### src/rtl/multicycle_control_fsm.sv
// Multi-cycle main controller: Moore FSM driving memory, ALU, register file and PC selects,
// with a retired-instruction counter and a sticky illegal-opcode flag.
module multicycle_control_fsm #(
  parameter int unsigned CNT_WIDTH = 32
) (
  input  logic                 clk,
  input  logic                 rst,
  input  logic [5:0]           instr_op,
  input  logic                 mem_ready,
  output logic                 pc_write,
  output logic                 pc_write_cond,
  output logic                 i_or_d,
  output logic                 mem_read,
  output logic                 mem_write,
  output logic                 ir_write,
  output logic                 mem_to_reg,
  output logic                 reg_dst,
  output logic                 reg_write,
  output logic                 alu_src_a,
  output logic [1:0]           alu_src_b,
  output logic [1:0]           alu_op,
  output logic [1:0]           pc_source,
  output logic [3:0]           state_out,
  output logic                 illegal_op,
  output logic [CNT_WIDTH-1:0] instr_count
);

  localparam logic [5:0] OpR    = 6'h00;
  localparam logic [5:0] OpJ    = 6'h02;
  localparam logic [5:0] OpBeq  = 6'h04;
  localparam logic [5:0] OpAddi = 6'h08;
  localparam logic [5:0] OpLw   = 6'h23;
  localparam logic [5:0] OpSw   = 6'h2B;

  typedef enum logic [3:0] {
    StStart    = 4'd0,
    StFetch    = 4'd1,
    StDecode   = 4'd2,
    StMemAddr  = 4'd3,
    StMemRead  = 4'd4,
    StMemWb    = 4'd5,
    StMemWrite = 4'd6,
    StExec     = 4'd7,
    StRWb      = 4'd8,
    StBranch   = 4'd9,
    StJump     = 4'd10,
    StAddiEx   = 4'd11,
    StAddiWb   = 4'd12
  } state_e;

  state_e                 state_q, state_d;
  logic                   illegal_q, illegal_d;
  logic [CNT_WIDTH-1:0]   count_q, count_d;
  logic                   retire;
  logic                   op_illegal;

  always_ff @(posedge clk or negedge rst) begin
    if (!rst) begin
      state_q   <= StStart;
      illegal_q <= 1'b0;
      count_q   <= '0;
    end else begin
      state_q   <= state_d;
      illegal_q <= illegal_d;
      count_q   <= count_d;
    end
  end

  assign op_illegal = !(instr_op inside {OpR, OpJ, OpBeq, OpAddi, OpLw, OpSw});

  always_comb begin
    state_d = StStart;
    retire  = 1'b0;
    case (state_q)
      StStart:    state_d = StFetch;
      StFetch:    state_d = mem_ready ? StDecode : StFetch;
      StDecode: begin
        case (instr_op)
          OpLw, OpSw: state_d = StMemAddr;
          OpR:        state_d = StExec;
          OpBeq:      state_d = StBranch;
          OpJ:        state_d = StJump;
          OpAddi:     state_d = StAddiEx;
          default:    state_d = StFetch;
        endcase
      end
      StMemAddr:  state_d = (instr_op == OpLw) ? StMemRead : StMemWrite;
      StMemRead:  state_d = mem_ready ? StMemWb : StMemRead;
      StMemWb: begin
        state_d = StFetch;
        retire  = 1'b1;
      end
      StMemWrite: begin
        state_d = mem_ready ? StFetch : StMemWrite;
        retire  = mem_ready;
      end
      StExec:     state_d = StRWb;
      StRWb, StBranch, StJump, StAddiWb: begin
        state_d = StFetch;
        retire  = 1'b1;
      end
      StAddiEx:   state_d = StAddiWb;
      default:    state_d = StStart;
    endcase
  end

  always_comb begin
    illegal_d = illegal_q | ((state_q == StDecode) & op_illegal);
    count_d   = retire ? count_q + CNT_WIDTH'(1) : count_q;
  end

  always_comb begin
    pc_write      = 1'b0;
    pc_write_cond = 1'b0;
    i_or_d        = 1'b0;
    mem_read      = 1'b0;
    mem_write     = 1'b0;
    ir_write      = 1'b0;
    mem_to_reg    = 1'b0;
    reg_dst       = 1'b0;
    reg_write     = 1'b0;
    alu_src_a     = 1'b0;
    alu_src_b     = 2'b00;
    alu_op        = 2'b00;
    pc_source     = 2'b00;
    case (state_q)
      StFetch: begin
        mem_read  = 1'b1;
        alu_src_b = 2'b01;
        // IR and PC load only once the fetch data is actually there
        ir_write  = mem_ready;
        pc_write  = mem_ready;
      end
      StDecode:   alu_src_b = 2'b11;
      StMemAddr, StAddiEx: begin
        alu_src_a = 1'b1;
        alu_src_b = 2'b10;
      end
      StMemRead: begin
        mem_read = 1'b1;
        i_or_d   = 1'b1;
      end
      StMemWb: begin
        mem_to_reg = 1'b1;
        reg_write  = 1'b1;
      end
      StMemWrite: begin
        mem_write = 1'b1;
        i_or_d    = 1'b1;
      end
      StExec: begin
        alu_src_a = 1'b1;
        alu_op    = 2'b10;
      end
      StRWb: begin
        reg_dst   = 1'b1;
        reg_write = 1'b1;
      end
      StBranch: begin
        alu_src_a     = 1'b1;
        alu_op        = 2'b01;
        pc_write_cond = 1'b1;
        pc_source     = 2'b01;
      end
      StJump: begin
        pc_write  = 1'b1;
        pc_source = 2'b10;
      end
      StAddiWb:   reg_write = 1'b1;
      default: ;
    endcase
  end

  assign state_out   = state_q;
  assign illegal_op  = illegal_q;
  assign instr_count = count_q;

endmodule

### config.mk
export PLATFORM = ihp-sg13g2
export DESIGN_NAME = multicycle_control_fsm
export DESIGN_NICKNAME = d
export VERILOG_FILES = /design/src/rtl/multicycle_control_fsm.sv
export SDC_FILE = /design/constraint.sdc
export NUM_CORES = 1
export LEC_CHECK = 0
export BUFFER_PORTS_ARGS = -buffer_cell sg13g2_buf_4
export CORE_UTILIZATION = 45
export DETAILED_ROUTE_END_ITERATION = 16
export HOLD_SLACK_MARGIN = 0.03
export PLACE_DENSITY = 0.71
export SYNTH_ARGS = -nofsm -noshare
export SYNTH_HDL_FRONTEND = slang
export SYNTH_SLANG_ARGS = --single-unit
### constraint.sdc
create_clock -name clk -period 1.4 [get_ports clk]
set_input_delay 0.14 -clock clk [delete_from_list [all_inputs] [get_ports clk]]
set_output_delay 0.14 -clock clk [all_outputs]
set_load 0.02 [all_outputs]
==> out/metrics.yaml, run 1 <==
pwr:
  leakagePower_nw: 208
  combPwrFrac_pct: 30.5
  p_switching_mw: 0.819
  powerDensity_nw_per_um2: 639
  vdd_drop_max_v: 0.00824
  clockPowerShare_pct: 15.6
  internal_power_mw: 2.28
  power_switching_share_pct: 26.4
  seqPwrFrac_pct: 53.9
floorplanning:
  rows: 23
  die_h_um: 124
  tap_cells: 0
  die_area_um2: 15400
  initial_core_util_pct: 46.5
  io_pins: 62
  die_w_um: 124
  core_area_um2: 7680
final_layout:
  final_cells: 312
  fillCellCount: 412
  layout_common_cells: "buf_4, buf_1, dfrbpq_1, xnor2_1, nand2_1"
  mostFrequentLayoutCell: "buf_4"
  n_antenna_cell: 0
  area_delta_synth_final_pct: 36.1
  drive_above_1_share_pct: 26.0
  nets: 320
clock_tree:
  clockRootBuffer: "buf_4"
  numCtsBuffers: 9
  clock-sinks: 37
  clk_pin_slew_worst_paths_ps: 40
  tritoncts: "done"
  insertion_delay_ps: 230
  cts-htree-levels: 3
  cts_buffer_depth: 2
yosys:
  yosysTopAreaCell: "dfrbpq_1"
  synth_cell_type_count: 28
  yosysWarnings: 1
  syn-num-nets: 214
  synth.area.top_cells: "dfrbpq_1, xnor2_1, nand4_1"
  syn_area_um2: 3570
  synthCells: 205
  ys_seq_area_share_pct: 50.8
  synth_top_cell_area_share_pct: 50.8
  avgSynthCellArea_um2: 17.4
  synth_seq_cells: 37
grt:
  grt_overflow: 0
  grt_pass1_vias: 1707
  grt_max_degree: 9
  grt_use_total_pct: 6.56
  antenna_found_initial: 0
  grt_pass1_wl_um: 11300
timing:
  hold_slack_ps: 142
  fin_ws_ps: 88.7
  slew_headroom_pct: 87.1
  fin_crit_sh_pct: 93.7
  period_needed_ps: 1310
  setup_viol_count_final: 0
  drv_slew: 0
  skew_ps: 5.03
  fmax_mhz: 763
  hold_viol: 0
  drv_fanout: 0
  worst_pin_slew_ps: 323
drt:
  viasPerCell: 5.45
  firstDrtPassIters: 4
  vias: 1699
  routed_wl_um: 7080
  antenna_left: 0
  route.metal4.wl_um: 12
  routedWlPerCell_um: 22.7
  drtIter0Drc: 93
  drc: 0
  wl_metal2_um: 4200
  route.metal3.wl_um: 2870
place:
  dp_slack_ps: -0.277
  gp_congestion: 0.502
  dpl.hpwl_um: 5620
  place_inst: 288
  portBuffers: 61
worst_setup_path:
  critPathKind: "reg2reg"
  crit_required_ps: 1510
  max_stage_delay_ps: 220
  crit_chain: "nor2b_1 > a221oi_1 > buf_1 > nor4_1 > buf_2 > nand4_1 > xnor2_1"
  cpMaxStageDelayCell: "dfrbpq_2"
  crit_arrival_ps: 1420
  critPathLaunchType: "flip-flop"
  setup.worst_path.end_class: "flip-flop"
  crit_fanout: 7
outcome:
  status: "completed"
hold_path:
  min-delay-path-class: "in2reg"
run:
  drv_cap: 0
[synthesized netlist by cell type]
master,count
and3_1,3
buf_4,1
or3_1,2
nor4_1,1
buf_1,6
or2_1,4
and4_1,3
xnor2_1,25
nor3_1,10
nor4_2,2
o21ai_1,9
dfrbpq_1,37
or4_1,1
nand2_1,18
a221oi_1,2
and4_2,1
nand2b_1,4
nor2b_1,3
nor2_1,11
a21o_1,2
nand4_1,15
inv_1,6
buf_2,2
and2_1,9
nand3_1,9
a21oi_2,1
a21oi_1,9
xor2_1,9
[repair_timing]
action / in CTS / in global routing
resized for setup: 0 / 6
endpoints found under the setup margin: 3 / 19
setup buffers: 2 / 10
pin swaps: 2 / 5
hold buffers: 0 / 0
[cell type report]
cell class / count / area, um^2 / share of cell area, %
clock buffers: 9 / 131 / 2.69
clock inverters: 3 / 16.3 / 0.336
flip-flops and latches: 37 / 1820 / 37.4
inverters: 6 / 32.7 / 0.673
multi-input cells: 153 / 1650 / 34.0
repair buffers: 104 / 1210 / 24.9
[metal layers]
metal / GRT usage, % / part of all wire [%]
Metal5: 0 / 0
Metal4: 0 / 0.17
Metal3: 9.49 / 41
Metal2: 17.8 / 59
[flip-flops by register name, summed over array words and instances (netlist names)]
signal and count:
illegal_op 1, instr_count 32, state_out 4
[cell families (layout without fill, tap and decap cells)]
logic type,Yosys count,in the layout,share of synthesized area (%)
AO/OA/AOI/OAI,23,23,6.51
XOR/XNOR,34,34,13.8
buffers and inverters,15,122,3.05
flip-flops,37,37,50.8
AND/OR/NAND/NOR,96,96,25.8
[worst max-delay path: cells and delay by family, from the launching register on]
family          cells  cell delay (ps)
simple gates        3              420
flops               1              220
xor+xnor            1              110
compound gates      1              180
buf+inv             2              260
[power by group through the flow]
stage | registers, mW | clock network [mW] | logic, mW
floorplan | 1.72 | 0 | 0.471
global placement | 1.68 | 0 | 0.928
detailed placement | 1.68 | 0 | 0.925
CTS | 1.67 | 0.494 | 0.927
global route | 1.69 | 0.542 | 1.02
finish | 1.67 | 0.483 | 0.947
[path summary, 6_finish.rpt]
path	from	endpoint	slack (ps)	depth (start not counted)
max	state_out[0]	instr_count[19]	90	7
min	mem_ready	state_out[1]	140	3
max reg2reg	state_out[0]	instr_count[19]	90	7
min reg2reg	instr_count[31]	instr_count[31]	280	1
max in group asynchronous	rst	instr_count[0]	900	3
min in group asynchronous	rst	instr_count[19]	280	2
[stage by stage]
stage	utilization (%)	total power, mW	setup TNS, ps	cell area (um^2)
floorplan	-	2.20	0	3570
global placement	59.9	2.61	0	4600
detailed placement	59.9	2.61	-0.277	4600
CTS	62.1	3.09	0	4770
global route	63.2	3.25	-0.795	4860
finish	63.2	3.10	0	4860
(Power assumes the default switching activity.)
==> inputs of run 2 (changes only) <==
--- a/config.mk
+++ b/config.mk
@@ -6,10 +6,11 @@
 export NUM_CORES = 1
 export LEC_CHECK = 0
 export BUFFER_PORTS_ARGS = -buffer_cell sg13g2_buf_4
-export CORE_UTILIZATION = 45
+export CORE_UTILIZATION = 50
+export CTS_CLUSTER_DIAMETER = 50
 export DETAILED_ROUTE_END_ITERATION = 16
 export HOLD_SLACK_MARGIN = 0.03
-export PLACE_DENSITY = 0.71
+export PLACE_DENSITY = 0.78
 export SYNTH_ARGS = -nofsm -noshare
 export SYNTH_HDL_FRONTEND = slang
 export SYNTH_SLANG_ARGS = --single-unit
==> run 2 against run 1 <==
Net effect: combinational power up 2.6%; critical path type unchanged; first-iteration DRC count decreased by 9.7%; utilization is 8.9 points higher; sequential share of layout area grew 0.26 points; global-route usage is 0.45 points higher.
==> out/metrics.yaml, run 2 (synthesized netlist as in run 1, its figures left out) <==
clock_tree:
  cts_buffer_depth: 2
  numCtsBuffers: 9
  insertion_delay_ps: 220
  clk_pin_slew_worst_paths_ps: 40
  cts-htree-levels: 3
  clockRootBuffer: "buf_4"
  clock-sinks: 37
  postCtsHoldBufs: 0
  tritoncts: "done"
timing:
  drv_fanout: 0
  drv_slew: 0
  period_needed_ps: 1340
  setup_viol_count_final: 0
  fin_setup_tns_ps: 0
  fin_crit_sh_pct: 95.8
  fmax_mhz: 745
  slew_headroom_pct: 89.6
  skew_ps: 9.74
  worst_pin_slew_ps: 262
  hold_viol: 0
grt:
  grt_use_total_pct: 7.00
  top_usage_layer: "Metal2"
  use_metal3_pct: 11.1
  grt_pass1_wl_um: 11200
  grt_max_degree: 9
  grt_overflow: 0
  antenna_found_initial: 0
  use_metal4_pct: 0
  metal2_usage_pct: 17.7
  grt_pass1_vias: 1772
worst_setup_path:
  crit_arrival_ps: 1440
  crit_fanout: 7
  cpMaxStageDelayCell: "dfrbpq_1"
  critPathLaunchType: "flip-flop"
  crit_chain: "nor2b_1 > a221oi_1 > buf_8 > nor4_2 > buf_2 > buf_1 > nand2_1 > xnor2_1"
  setup.worst_path.end_class: "flip-flop"
  critPathKind: "reg2reg"
  max_stage_delay_ps: 220
  crit_required_ps: 1500
final_layout:
  fillCellCount: 310
  nets: 312
  mostFrequentLayoutCell: "buf_4"
  area_delta_synth_final_pct: 34.9
  layout_common_cells: "buf_4, dfrbpq_1, buf_1, xnor2_1, nand2_1"
  final_cells: 304
  final_util_pct: 72.2
  largest_reg_flops: 32
  drive_above_1_share_pct: 26.3
  n_antenna_cell: 0
place:
  dpl.hpwl_um: 5720
  gp_congestion: 0.491
  place_inst: 288
  portBuffers: 61
outcome:
  status: "completed"
hold_path:
  min-delay-path-class: "in2async"
floorplanning:
  die_w_um: 119
  core_area_um2: 6670
  initial_core_util_pct: 53.5
  rows: 21
  tap_cells: 0
  die_area_um2: 14300
  die_h_um: 119
  io_pins: 62
pwr:
  leakagePower_nw: 152
  vdd_drop_max_v: 0.00660
  finalPower_mw: 3.11
  powerDensity_nw_per_um2: 646
drt:
  vias: 1715
  drtIter0Drc: 84
  antenna_left: 0
  routedWlPerCell_um: 23.2
  firstDrtPassIters: 4
  viasPerCell: 5.64
  routed_wl_um: 7060
  drc: 0
run:
  drv_cap: 0
run 2: path summary, 6_finish.rpt:
check	slack [ps]	startpoint	cells after the start	endpoint
worst max-delay path	60	state_out[0]	8	instr_count[21]
worst min-delay path	130	rst	1	instr_count[18]
worst max register to register	60	state_out[0]	8	instr_count[21]
worst min register to register	290	illegal_op	1	illegal_op
max in group asynchronous	980	rst	2	instr_count[24]
min in group clk	160	mem_ready	3	state_out[1]
run 2: what timing repair did:
action,CTS,global route
setup buffers,0,4
gates resized for setup,0,3
endpoints found under the setup margin,0,23
run 2: critical path, delay by kind of cell, from the launching register on:
kind	cells	cell delay (ps)
AND/OR/NAND/NOR	3	400
XOR/XNOR	1	90
AO/OA/AOI/OAI	1	150
flip-flops	1	220
buffers and inverters	3	370
run 2: final cells by class:
class,instances,area (um^2),share of cell area (%)
multi-input cells,153,1660,34.4
inverters,6,32.7,0.679
clock buffers,9,131,2.71
clock inverters,3,16.3,0.339
flip-flops and latches,37,1810,37.7
repair buffers,96,1160,24.2
run 2: report_power, final:
| group | internal [mW] | switching [mW] |
|---|---|---|
| clock | 0.242 | 0.237 |
| sequential | 1.59 | 0.0740 |
| combinational | 0.456 | 0.516 |
| total | 2.28 | 0.828 |
run 2: routing by layer:
| layer | vias up | wire length [um] |
|---|---|---|
| Metal5 | - | 0 |
| Metal4 | 0 | 92 |
| Metal3 | 21 | 2990 |
| Metal2 | 759 | 3980 |
| Metal1 | 935 | - |
run 2: through the flow:
stage / instance area, um^2 / hold WS [ps] / setup slack, ps
2_1_floorplan: 3570 / 237 / 23.7
3_3_place_gp: 4600 / 268 / 111
3_5_place_dp: 4600 / 282 / 16.8
4_1_cts: 4750 / 119 / 10.2
5_1_grt: 4810 / 109 / -30.3
6_report: 4810 / 126 / 58.3
==> inputs of run 3 (changes only) <==
--- a/config.mk
+++ b/config.mk
@@ -10,7 +10,9 @@
 export CTS_CLUSTER_DIAMETER = 50
 export DETAILED_ROUTE_END_ITERATION = 16
 export HOLD_SLACK_MARGIN = 0.03
+export MAX_ROUTING_LAYER = Metal4
 export PLACE_DENSITY = 0.78
 export SYNTH_ARGS = -nofsm -noshare
 export SYNTH_HDL_FRONTEND = slang
 export SYNTH_SLANG_ARGS = --single-unit
+export TNS_END_PERCENT = 30
==> run 3 against run 2 <==
Net effect: register-to-register slack worse by 20 ps; worst setup slack lost 19 ps; clock-buffer cell count is the same; final cell count fell by 0.33%; maximum frequency is 1.4% lower; first-iteration DRC count increased by 26%; global-route usage is 2.7 points higher; sequential share of layout area about the same; combinational power about the same; critical path depth unchanged; die area unchanged; critical path type unchanged.
==> out/metrics.yaml, run 3 (synthesized netlist as in run 1, its figures left out) <==
outcome:
  status: "completed"
place:
  dpl.hpwl_um: 5720
  place_area_um2: 4600
  gp_congestion: 0.608
  place_inst: 288
  portBuffers: 61
timing:
  setup_viol_count_final: 0
  worst_pin_slew_ps: 263
  slew_headroom_pct: 89.5
  fmax_mhz: 735
  period_needed_ps: 1360
  skew_ps: 8.38
  drv_fanout: 0
  drv_slew: 0
  fin_crit_sh_pct: 97.2
  hold_viol: 0
drt:
  routedWlPerCell_um: 23.3
  viasPerCell: 5.60
  firstDrtPassIters: 4
  routed_wl_um: 7060
  vias: 1697
  drc: 0
  drtIter0Drc: 106
  antenna_left: 0
final_layout:
  final_cells: 303
  mostFrequentLayoutCell: "buf_4"
  largest_reg_flops: 32
  layout_common_cells: "buf_4, dfrbpq_1, buf_1, xnor2_1, nand2_1"
  area_delta_synth_final_pct: 34.8
  fillCellCount: 314
  nets: 311
  multiInputGateArea_um2: 1660
  n_antenna_cell: 0
  seq_area_um2: 1810
  final_cell_area_um2: 4810
  drive_above_1_share_pct: 26.7
worst_setup_path:
  crit_fanout: 7
  critPathKind: "reg2reg"
  crit_required_ps: 1500
  setup.worst_path.end_class: "flip-flop"
  critPathLaunchType: "flip-flop"
  crit_arrival_ps: 1460
pwr:
  seqPwrFrac_pct: 53.4
  power_switching_share_pct: 26.6
  internal_power_mw: 2.29
  clockPowerShare_pct: 15.3
  p_switching_mw: 0.829
  leakagePower_nw: 152
  combPwrFrac_pct: 31.3
  vdd_drop_max_v: 0.00662
  powerDensity_nw_per_um2: 648
clock_tree:
  cts-htree-levels: 3
  insertion_delay_ps: 220
  clk_pin_slew_worst_paths_ps: 40
  cts_buffer_depth: 2
  numCtsBuffers: 9
  tritoncts: "done"
  clockRootBuffer: "buf_4"
  clock-sinks: 37
floorplanning:
  tap_cells: 0
  initial_core_util_pct: 53.5
  rows: 21
  die_area_um2: 14300
  die_h_um: 119
  core_area_um2: 6670
  die_w_um: 119
  io_pins: 62
grt:
  grt_max_degree: 9
  antenna_found_initial: 0
  grt_use_total_pct: 9.72
  grt_overflow: 0
  grt_pass1_wl_um: 11200
  grt_pass1_vias: 1780
run:
  drv_cap: 0
hold_path:
  min-delay-path-class: "in2async"
[run 3: layout make-up]
cell class / instances / share of cell area [%]
clock buffers: 9 / 2.72
clock inverters: 3 / 0.340
inverters: 6 / 0.679
multi-input cells: 153 / 34.5
flip-flops and latches: 37 / 37.7
repair buffers: 95 / 24.0
[run 3: per-stage QoR]
step	utilization, %	hold WS [ps]	power [mW]	setup slack [ps]	setup TNS [ps]
5_1_grt	72.1	109	3.28	-54.4	-176
6_report	72.1	127	3.12	39.3	0
2_1_floorplan	-	237	2.20	23.7	0
3_3_place_gp	69.0	268	2.61	111	0
4_1_cts	71.2	119	3.10	10.2	0
3_5_place_dp	69.0	282	2.62	16.8	0
[run 3: metal layers]
metal	GRT usage, %	share of wire, %	wire [um]	up-vias
Metal2	17.6	57	4030	750
Metal3	11.1	42	2980	13
Metal1	-	-	-	934
Metal5	-	0	0	-
Metal4	0	0.72	51	0
[run 3: critical path: stages, from the launching register on]
cell and delay [ps]:
dfrbpq_1 240, nor2b_1 170, a221oi_1 150, buf_8 120, nor4_2 160, buf_2 150
buf_1 100, nand2_1 70, xnor2_1 90
[run 3: power by group through the flow]
stage | clock network [mW] | logic (mW) | registers (mW)
after floorplan | 0 | 0.471 | 1.72
after global placement | 0 | 0.935 | 1.67
after detailed placement | 0 | 0.946 | 1.68
after CTS | 0.493 | 0.949 | 1.66
after global routing | 0.537 | 1.07 | 1.67
final | 0.478 | 0.974 | 1.66
[run 3: repair_timing]
action,in CTS,in global routing
setup buffers,0,3
hold buffers,0,0
gates resized for setup,0,4
setup endpoints to repair,0,20
[run 3: final timing paths]
check | from | end | slack, ps | depth (start not counted)
min in group clk | mem_ready | state_out[1] | 160 | 3
worst min-delay path | rst | instr_count[18] | 130 | 1
worst min register to register | illegal_op | illegal_op | 290 | 1
worst max register to register | state_out[0] | instr_count[21] | 40 | 8
worst max-delay path | state_out[0] | instr_count[21] | 40 | 8
max in group asynchronous | rst | instr_count[13] | 980 | 2
